==> config.mk <==
export PLATFORM = ihp-sg13g2
export DESIGN_NAME = gups_update_engine
export DESIGN_NICKNAME = d
export VERILOG_FILES = /design/src/rtl/gups_pkg.sv /design/src/rtl/gups_lfsr16.sv /design/src/rtl/gups_update_engine.sv
export SDC_FILE = /design/constraint.sdc
export NUM_CORES = 1
export LEC_CHECK = 0
export ABC_CLOCK_PERIOD_IN_PS = 6000
export BUFFER_PORTS_ARGS = -buffer_cell sg13g2_buf_4
export CAP_MARGIN = 15
export CELL_PAD_IN_SITES_DETAIL_PLACEMENT = 1
export CELL_PAD_IN_SITES_GLOBAL_PLACEMENT = 1
export CORE_ASPECT_RATIO = 1.2
export CORE_MARGIN = 22
export CORE_UTILIZATION = 45
export CTS_CLUSTER_DIAMETER = 150
export DETAILED_ROUTE_END_ITERATION = 8
export PLACE_DENSITY = 0.92
export SLEW_MARGIN = 5
export SYNTH_ARGS = -nofsm -noshare
export SYNTH_HDL_FRONTEND = slang
export SYNTH_HIERARCHICAL = 1
export SYNTH_SLANG_ARGS = --single-unit
==> constraint.sdc <==
create_clock -name clk -period 6 [get_ports clk]
set_clock_uncertainty 0.05 [all_clocks]
set_input_delay 0 -clock clk [delete_from_list [all_inputs] [get_ports clk]]
set_output_delay 0 -clock clk [all_outputs]
set_load 0.01 [all_outputs]
==> src/rtl/gups_pkg.sv <==
// Shared types, constants and LFSR helpers for the GUPS read-modify-write engine.
package gups_pkg;

    localparam int unsigned LFSR_W = 16;
    localparam logic [LFSR_W-1:0] LFSR_TAPS = 16'hB400;

    localparam logic [1:0] MODE_INC = 2'd0;
    localparam logic [1:0] MODE_XOR = 2'd1;
    localparam logic [1:0] MODE_ADD = 2'd2;

    typedef enum logic [2:0] {
        IDLE,
        RD,
        MOD,
        WR,
        NEXT,
        DONE
    } state_t;

    // An all-zero Galois LFSR is stuck, so a zero seed is replaced by 1.
    function automatic logic [LFSR_W-1:0] lfsr_fix_seed(input logic [LFSR_W-1:0] s);
        return (s == '0) ? LFSR_W'(1) : s;
    endfunction

    function automatic logic [LFSR_W-1:0] lfsr_advance(input logic [LFSR_W-1:0] v);
        return (v >> 1) ^ (v[0] ? LFSR_TAPS : '0);
    endfunction

endpackage

==> src/rtl/gups_lfsr16.sv <==
// One 16-bit Galois LFSR lane: loadable seed, single-step advance.
module gups_lfsr16
    import gups_pkg::*;
(
    input  logic              clk,
    input  logic              rst,
    input  logic              load,
    input  logic [LFSR_W-1:0] seed,
    input  logic              step,
    output logic [LFSR_W-1:0] value
);

    always_ff @(posedge clk or negedge rst) begin
        if (!rst) begin
            value <= '0;
        end else if (load) begin
            value <= lfsr_fix_seed(seed);
        end else if (step) begin
            value <= lfsr_advance(value);
        end
    end

endmodule

==> src/rtl/gups_update_engine.sv <==
// Random-address read-modify-write engine driving a req/wr/rdy memory port.
module gups_update_engine
    import gups_pkg::*;
#(
    parameter int unsigned DATA_W   = 64,
    parameter int unsigned ADDR_W   = 64,
    parameter int unsigned NUM_LFSR = 4,
    parameter int unsigned CNT_W    = 32
) (
    input  logic                       clk,
    input  logic                       rst,
    input  logic                       start,
    input  logic [1:0]                 mode,
    input  logic [CNT_W-1:0]           num_updates,
    input  logic [LFSR_W*NUM_LFSR-1:0] seed,
    input  logic [ADDR_W-1:0]          range,
    output logic [ADDR_W-1:0]          addr,
    output logic [DATA_W-1:0]          dout,
    input  logic [DATA_W-1:0]          din,
    output logic                       req,
    output logic                       wr,
    input  logic                       rdy,
    output logic                       busy,
    output logic                       done,
    output logic [CNT_W-1:0]           upd_count
);

    localparam int unsigned RND_W = LFSR_W * NUM_LFSR;

    state_t             state, state_next;
    logic [RND_W-1:0]   rnd, seed_fix;
    logic               lane_load, lane_step;
    logic [1:0]         mode_q, mode_n;
    logic [CNT_W-1:0]   num_q, num_n, cnt_n;
    logic [ADDR_W-1:0]  range_q, range_n, addr_n;
    logic [DATA_W-1:0]  din_q, din_n, dout_n, rnd_d;
    logic               req_n, wr_n, busy_n, done_n;

    for (genvar g = 0; g < NUM_LFSR; g++) begin : g_lane
        gups_lfsr16 u_lfsr (
            .clk   (clk),
            .rst   (rst),
            .load  (lane_load),
            .seed  (seed[g*LFSR_W +: LFSR_W]),
            .step  (lane_step),
            .value (rnd[g*LFSR_W +: LFSR_W])
        );
    end

    // Lanes load on the same edge that issues the first read, so its address uses the fixed seeds.
    always_comb begin
        seed_fix = '0;
        for (int unsigned i = 0; i < NUM_LFSR; i++) begin
            seed_fix[i*LFSR_W +: LFSR_W] = lfsr_fix_seed(seed[i*LFSR_W +: LFSR_W]);
        end
    end

    assign rnd_d = DATA_W'(rnd);

    always_ff @(posedge clk or negedge rst) begin
        if (!rst) begin
            state <= IDLE;
        end else begin
            state <= state_next;
        end
    end

    always_comb begin
        state_next = state;
        mode_n     = mode_q;
        num_n      = num_q;
        range_n    = range_q;
        din_n      = din_q;
        addr_n     = addr;
        dout_n     = dout;
        req_n      = 1'b0;
        wr_n       = wr;
        busy_n     = busy;
        done_n     = done;
        cnt_n      = upd_count;
        lane_load  = 1'b0;
        lane_step  = 1'b0;
        unique case (state)
            IDLE: begin
                if (start) begin
                    mode_n    = mode;
                    num_n     = num_updates;
                    range_n   = range;
                    lane_load = 1'b1;
                    cnt_n     = '0;
                    if (num_updates == '0) begin
                        state_next = DONE;
                        busy_n     = 1'b0;
                        done_n     = 1'b1;
                    end else begin
                        state_next = RD;
                        busy_n     = 1'b1;
                        req_n      = 1'b1;
                        wr_n       = 1'b0;
                        addr_n     = ADDR_W'(seed_fix) & range;
                    end
                end
            end
            RD: begin
                req_n = 1'b1;
                if (rdy) begin
                    din_n      = din;
                    req_n      = 1'b0;
                    state_next = MOD;
                end
            end
            MOD: begin
                case (mode_q)
                    MODE_XOR: dout_n = din_q ^ rnd_d;
                    MODE_ADD: dout_n = din_q + rnd_d;
                    default:  dout_n = din_q + DATA_W'(1);
                endcase
                req_n      = 1'b1;
                wr_n       = 1'b1;
                state_next = WR;
            end
            WR: begin
                req_n = 1'b1;
                if (rdy) begin
                    req_n      = 1'b0;
                    lane_step  = 1'b1;
                    cnt_n      = (upd_count == '1) ? upd_count : upd_count + CNT_W'(1);
                    state_next = NEXT;
                end
            end
            NEXT: begin
                if (upd_count == num_q) begin
                    state_next = DONE;
                    busy_n     = 1'b0;
                    done_n     = 1'b1;
                end else begin
                    state_next = RD;
                    req_n      = 1'b1;
                    wr_n       = 1'b0;
                    addr_n     = ADDR_W'(rnd) & range_q;
                end
            end
            DONE: begin
                if (!start) begin
                    state_next = IDLE;
                    done_n     = 1'b0;
                end
            end
            default: state_next = IDLE;
        endcase
    end

    always_ff @(posedge clk or negedge rst) begin
        if (!rst) begin
            mode_q    <= '0;
            num_q     <= '0;
            range_q   <= '0;
            din_q     <= '0;
            addr      <= '0;
            dout      <= '0;
            req       <= 1'b0;
            wr        <= 1'b0;
            busy      <= 1'b0;
            done      <= 1'b0;
            upd_count <= '0;
        end else begin
            mode_q    <= mode_n;
            num_q     <= num_n;
            range_q   <= range_n;
            din_q     <= din_n;
            addr      <= addr_n;
            dout      <= dout_n;
            req       <= req_n;
            wr        <= wr_n;
            busy      <= busy_n;
            done      <= done_n;
            upd_count <= cnt_n;
        end
    end

endmodule

==> qor.csv, run 1 <==
metric;value;unit
required;6.12;ns
min_period_over_period;0.7003;
cts.sinks;393;
first_pass_iters;5;
drive_gt1_frac;0.1213;
critPathBufInv;5;
hold_buffers;232;
port_buffers;393;
grt_pass1_vias;28940;
final_common_cell;o21ai_1;
netlist_instances;3336;
final_antenna_net_count;0;
ys_types;35;
cts_made_buffers;59;
cts-root-buf;buf_16;
drv_slew;0;
layout_common_cells;461 x o21ai_1, 408 x buf_1, 393 x dfrbpq_1, 393 x buf_4, 279 x nand2_1;
fp.dieW;343.6;um
setup_ws;1.798;ns
slew_headroom;0.7374;
ios;394;
gp_congestion;0.5662;
path_cells;buf_1 -> nor2b_1 -> buf_1 -> buf_1 -> nand3_1 -> nand3_1 -> nand4_1 -> a221oi_1 -> nor2_1 -> o21ai_1 -> buf_1 -> a221oi_1 -> nor4_2 -> o21ai_1 -> nand4_1 -> buf_1 -> nand2_2 -> mux2_1 -> a221oi_1 -> nand4_1 -> nand4_1;
fin_nets;4256;
rows;94;
finalSetupViolCount;0;
syn_nets;3566;
core;0.1064;mm^2
synth_top_cell_by_area;dfrbpq_1;
n_tap_cell;0;
final_util;0.5678;
cts_tree;built;
yosys-top-cells-area;dfrbpq_1 40%, o21ai_1 8.6%, mux2_1 6.5%, a21oi_1 4.9%, buf_1 4.8%;
routed_wl;163.4;mm
drc;0;
yosys.area.top_type_share;0.3972;
worst_path_most_repeated_cell;buf_1;
yosysSeqAreaShare;0.3972;
ys_ff_latch;393;
vias;29500;
post-place-ws;1.937;ns
cp_slowest_cell;o21ai_1;
stdcell_count;4032;
antenna_found_initial;1;
postCtsResizedCells;0;
drt_iter0_markers;2597;
hp-class;in -> reg;
area_delta_synth_final;24.65;%
grt_first_pass_wirelength;238.4;mm
rsz0062_at_grt;no;
cts_setup_buffers;0;
die_h;403.5;um
max_freq;238.0;MHz
initial_core_util;0.4555;
tightestPinTransition;0.6586;ns
grt_max_degree;9;
hold_viol_final;0;
ctsLongestPathBuffers;3;
clkTransAtPathRegs;0.03;ns
critPathTopFamily;simple AND/OR/NAND/NOR gates;
hpwl;111.3;mm
slowest_delay;0.35;ns
leakage;2.908;uW
avgViaCountPerCell;7.317;
clk_latency;0.31;ns
drv_fanout;0;
grt_util_all_layers;0.1493;
antenna_cells;0;
drv_cap;0;
post-route-min-period;4.202;ns
endpoint_kind;register;
status;finished clean;
avgSynthCellArea;14.53;um^2
grt_overflow;0;
setup.worst_path.class;reg -> reg;
dieArea;0.1387;mm^2
htree_levels;3;
power.density;240.2;mW/mm^2
ir_drop;0.007725;V
wl_per_cell;40.53;um
ys.flop_type;dfrbpq_1;
cp_max_fo;8;
syn-cell-area;0.04848;mm^2
arrival;4.32;ns
fillCellCount;7039;
setup_tns;0;ns
yosys_warnings;7;
worstSetupStartpointType;register;
place_inst;3733;
==> layout make-up <==
class / instances / area, um^2 / area share
timing repair buffer: 1034 / 12460 / 0.2063
clock buffer: 66 / 2994 / 0.04954
multi-input combinational: 2457 / 25260 / 0.4181
sequential: 393 / 19250 / 0.3186
inverter: 81 / 448.2 / 0.007417
clock inverter: 1 / 5.443 / 0.00009008
==> synthesized netlist by cell type, types with 44 or more instances <==
| cell | number |
|---|---|
| o21ai_1 | 461 |
| dfrbpq_1 | 393 |
| buf_1 | 318 |
| nand2_1 | 279 |
| a21oi_1 | 260 |
| nand3_1 | 237 |
| mux2_1 | 173 |
| nor2_1 | 157 |
| nor2b_1 | 134 |
| a21o_1 | 122 |
| a22oi_1 | 93 |
| and2_1 | 79 |
| inv_1 | 77 |
| xor2_1 | 71 |
| xnor2_1 | 61 |
| a221oi_1 | 53 |
| nor3_1 | 47 |
| or2_1 | 44 |
==> kinds of logic after synthesis <==
| logic type | Yosys count | share of synthesized area |
|---|---|---|
| flip-flops | 393 | 0.3972 |
| buffers and inverters | 486 | 0.08168 |
| AO/OA/AOI/OAI | 990 | 0.2039 |
| AND/OR/NAND/NOR | 1162 | 0.2130 |
| multiplexers | 173 | 0.06476 |
| XOR/XNOR | 132 | 0.03953 |
==> registers in the layout (all words and copies together), names as in the netlist <==
| name | count |
|---|---|
| mode_q | 2 |
| addr | 64 |
| dout | 64 |
| busy | 1 |
| din_q | 64 |
| done | 1 |
| num_q | 32 |
| wr | 1 |
| upd_count | 32 |
| req | 1 |
| g_lane.u_lfsr/value | 64 |
| state | 3 |
| range_q | 64 |
==> report_power, final <==
group	switching [uW]	internal (uW)	total [uW]
Combinational	3600	2540	6140
Clock	889	1600	2490
Sequential	786	5100	5890
Total	5280	9230	14500
==> worst reg2reg max path: stages (launching register included) <==
cell and delay (ns):
dfrbpq_1 0.23, buf_1 0.22, nor2b_1 0.22, buf_1 0.24, buf_1 0.21, nand3_1 0.16
nand3_1 0.09, nand4_1 0.15, a221oi_1 0.28, nor2_1 0.20, o21ai_1 0.35, buf_1 0.17
a221oi_1 0.14, nor4_2 0.29, o21ai_1 0.12, nand4_1 0.14, buf_1 0.18, nand2_2 0.08
mux2_1 0.14, a221oi_1 0.17, nand4_1 0.17, nand4_1 0.08
==> path summary, 6_finish.rpt <==
path,start,endpoint,slack [ns],depth (start not counted)
worst max register to register,mode_q[1],dout[60],1.80,21
worst max-delay path,mode_q[1],dout[60],1.80,21
worst min-delay path,din[47],din_q[47],0.20,4
worst min register to register,dout[13],dout[13],0.24,2
max in group asynchronous,rst,upd_count[30],3.93,9
min in group asynchronous,rst,addr[7],0.22,2
==> metrics by stage <==
| stage | instance area (um^2) | power, uW | hold slack, ns |
|---|---|---|---|
| after floorplan | 48480 | 9581 | 0.03193 |
| after global placement | 53640 | 11300 | 0.1133 |
| after detailed placement | 53640 | 11560 | 0.1216 |
| after CTS | 60430 | 14180 | 0.1267 |
| after global routing | 60430 | 15190 | 0.1363 |
| final | 60430 | 14520 | 0.1960 |
==> layer usage <==
metal   track usage  vias up  routed length, um
Metal5    0.0006416        -                345
Metal4      0.02267       30              15790
Metal3       0.2098     1689              65510
Metal2       0.3827    14460              81760
Metal1            -    13320                  -
Power figures use the tool's default switching activity.
==> run 2: changes to the inputs <==
--- a/config.mk
+++ b/config.mk
@@ -5,7 +5,8 @@
 export SDC_FILE = /design/constraint.sdc
 export NUM_CORES = 1
 export LEC_CHECK = 0
-export ABC_CLOCK_PERIOD_IN_PS = 6000
+export ABC_AREA = 1
+export ABC_CLOCK_PERIOD_IN_PS = 4340
 export BUFFER_PORTS_ARGS = -buffer_cell sg13g2_buf_4
 export CAP_MARGIN = 15
 export CELL_PAD_IN_SITES_DETAIL_PLACEMENT = 1
@@ -15,7 +16,7 @@
 export CORE_UTILIZATION = 45
 export CTS_CLUSTER_DIAMETER = 150
 export DETAILED_ROUTE_END_ITERATION = 8
-export PLACE_DENSITY = 0.92
+export PLACE_DENSITY = 0.93
 export SLEW_MARGIN = 5
 export SYNTH_ARGS = -nofsm -noshare
 export SYNTH_HDL_FRONTEND = slang
==> constraint.sdc (replaced) <==
create_clock -name clk -period 4.34 [get_ports clk]
set_clock_uncertainty 0.05 [all_clocks]
set_input_delay 0 -clock clk [delete_from_list [all_inputs] [get_ports clk]]
set_output_delay 0 -clock clk [all_outputs]
set_load 0.01 [all_outputs]
==> qor.csv, run 2 <==
metric;value;unit;change
min_period_over_period;1.109;;+0.4086
worst_path_most_repeated_cell;inv_2;;
netlist_instances;2713;;-19%
worstSetupStartpointType;register;;
cp_max_fo;8;;unchanged
core;0.09045;mm^2;-15%
drv_cap;0;;unchanged
drv_slew;0;;unchanged
reg2reg_from;upd_count[0];;
ys.flop_type;dfrbpq_1;;
whs;0.2216;ns;+0.02553 ns
post-route-min-period;4.812;ns;+0.6107 ns
cts-root-buf;buf_16;;
critPathBufInv;28;;+23
antenna_cells;0;;unchanged
post-place-ws;0.1655;ns;-1.771 ns
final_area;0.05436;mm^2;-10%
drv_fanout;0;;unchanged
syn-cell-area;0.04089;mm^2;-16%
drt_iter0_markers;2036;;-22%
dieArea;0.1194;mm^2;-14%
n_tap_cell;0;;unchanged
htree_levels;3;;unchanged
ctsLongestPathBuffers;3;;unchanged
synth_most_common_cell;dfrbpq_1;;
first_pass_iters;5;;unchanged
metal2_usage;0.4037;;+0.02107
status;complete, but fails checks;;
grt_first_pass_wirelength;203.6;mm;-15%
endpoint_kind;register;;
worstHoldStart;din[50];;
synth_common_cells;393 x dfrbpq_1, 327 x inv_1, 320 x nand2_1, 278 x o21ai_1;;
area_delta_synth_final;32.95;%;
wl_per_cell;40.99;um;+1.1%
ys_ff_latch;393;;unchanged
layout_common_cells;397 x buf_4, 390 x dfrbpq_1, 328 x inv_1;;
fp.dieW;319.2;um;-7.1%
leakage;2.309;uW;-21%
power.density;334.3;mW/mm^2;+39%
ir_drop;0.01169;V;+51%
setup.worst_path.class;reg -> reg;;
ys_types;33;;-5.7%
final_antenna_net_count;0;;unchanged
hpwl;94.40;mm;-15%
violations;negative setup slack;;
avgSynthCellArea;15.07;um^2;+3.7%
yosysSeqAreaShare;0.4709;;+0.07370
cts_tree;built;;
ios;394;;unchanged
finalSetupViolCount;32;;+32
grt_use_metal4;0.01561;;-0.007067
rows;87;;-7.4%
fillCellCount;5879;;-16%
setup_tns;-11.18;ns;-11.18 ns
slew_headroom;0.7021;;-0.03529
critPathTopFamily;simple AND/OR/NAND/NOR gates;;
tightestPinTransition;0.7470;ns;+0.08848 ns
die_h;374.2;um;-7.3%
antenna_found_initial;0;;-1
routed_wl;146.5;mm;-10%
cts.sinks;393;;unchanged
yosys.area.top_type_share;0.4709;;+0.07370
required;4.44;ns;-1.68 ns
grt_max_degree;9;;unchanged
fin_nets;3797;;-11%
slowest_delay;0.22;ns;-0.13 ns
hold_viol_final;0;;unchanged
yosys-top-cells-area;dfrbpq_1 47%, mux2_1 7.4%, o21ai_1 6.2%, nand2_1 5.7%, a21oi_1 5.4%;;
grt_overflow;0;;unchanged
synth_top_cell_by_area;dfrbpq_1;;
grt_pass1_vias;23730;;-18%
dpl_cell_area;0.04671;mm^2;-13%
yosys_warnings;7;;unchanged
vias;24530;;-17%
cp_slowest_cell;dfrbpq_2;;
max_freq;207.8;MHz;-13%
gp_congestion;0.6085;;+7.5%
final_common_cell;buf_4;;
clkTransAtPathRegs;0.03;ns;about the same
drc;0;;unchanged
initial_core_util;0.4520;;-0.003439
grt_util_all_layers;0.1512;;+0.001908
drive_gt1_frac;0.1595;;+0.03825
rsz0062_at_grt;yes;;
clk_latency;0.30;ns;about the same
port_buffers;393;;unchanged
setup_ws;-0.4723;ns;-2.271 ns
arrival;4.92;ns;+0.60 ns
worstSetupStartpoint;upd_count[0];;
hp-class;in -> reg;;
grtUsagemetal3;0.2089;;-0.0008424
syn_nets;2943;;-17%
final_util;0.6010;;+0.03321
cts_made_buffers;59;;unchanged
avgViaCountPerCell;6.866;;-6.2%
busiest_layer;Metal2;;
run 2: logic make-up after synthesis:
kind of cell           synth area share
buffers and inverters           0.08662
flip-flops                       0.4709
XOR/XNOR                        0.05325
AND/OR/NAND/NOR                  0.1823
AO/OA/AOI/OAI                    0.1329
multiplexers                    0.07411
run 2: through the flow:
stage | cells | power [uW]
final | 3573 | 18170
after global routing | 3573 | 18960
after CTS | 3480 | 17630
after detailed placement | 3181 | 14010
after global placement | 3181 | 13590
after floorplan | 2713 | 11640
run 2: final timing paths:
| check | to | slack [ns] | cells after the start |
|---|---|---|---|
| worst max-delay path | upd_count[25] | -0.47 | 62 |
| worst min-delay path | din_q[50] | 0.22 | 4 |
| worst max register to register | upd_count[25] | -0.47 | 62 |
| worst min register to register | dout[12] | 0.25 | 2 |
| max in group asynchronous | addr[34] | 2.35 | 8 |
| min in group asynchronous | addr[5] | 0.30 | 2 |
run 2: final cells by class:
cell class,instances,area [um^2],share of cell area
clock inverters,1,5.443,0.0001001
multi-input cells,1812,18160,0.3340
inverters,360,2052,0.03775
clock buffers,66,2994,0.05507
repair buffers,941,11890,0.2188
flip-flops and latches,393,19260,0.3543
run 2: power breakdown:
group	total [uW]	switching (uW)	internal [uW]
combinational	6600	3810	2790
sequential	8120	1060	7060
clock	3450	1240	2210
run 2: worst reg2reg max path, delay by kind of cell, from the launching register on:
family | cells | stage delay [ns]
compound gates | 1 | 0.11
flops | 1 | 0.22
buf+inv | 28 | 1.50
simple gates | 33 | 2.76
run 2: what timing repair did:
action                                  4_1_cts  5_1_grt
endpoints found under the setup margin        0       39
hold buffers                                232        0
setup buffers                                 0       93
resized for setup                             0       36
endpoints found under the hold margin       298        0
run 2: layer usage:
layer,wire (um),part of all wire
Metal3,57290,0.39
Metal2,75630,0.52
Metal4,13490,0.092
Metal5,47,0.00032
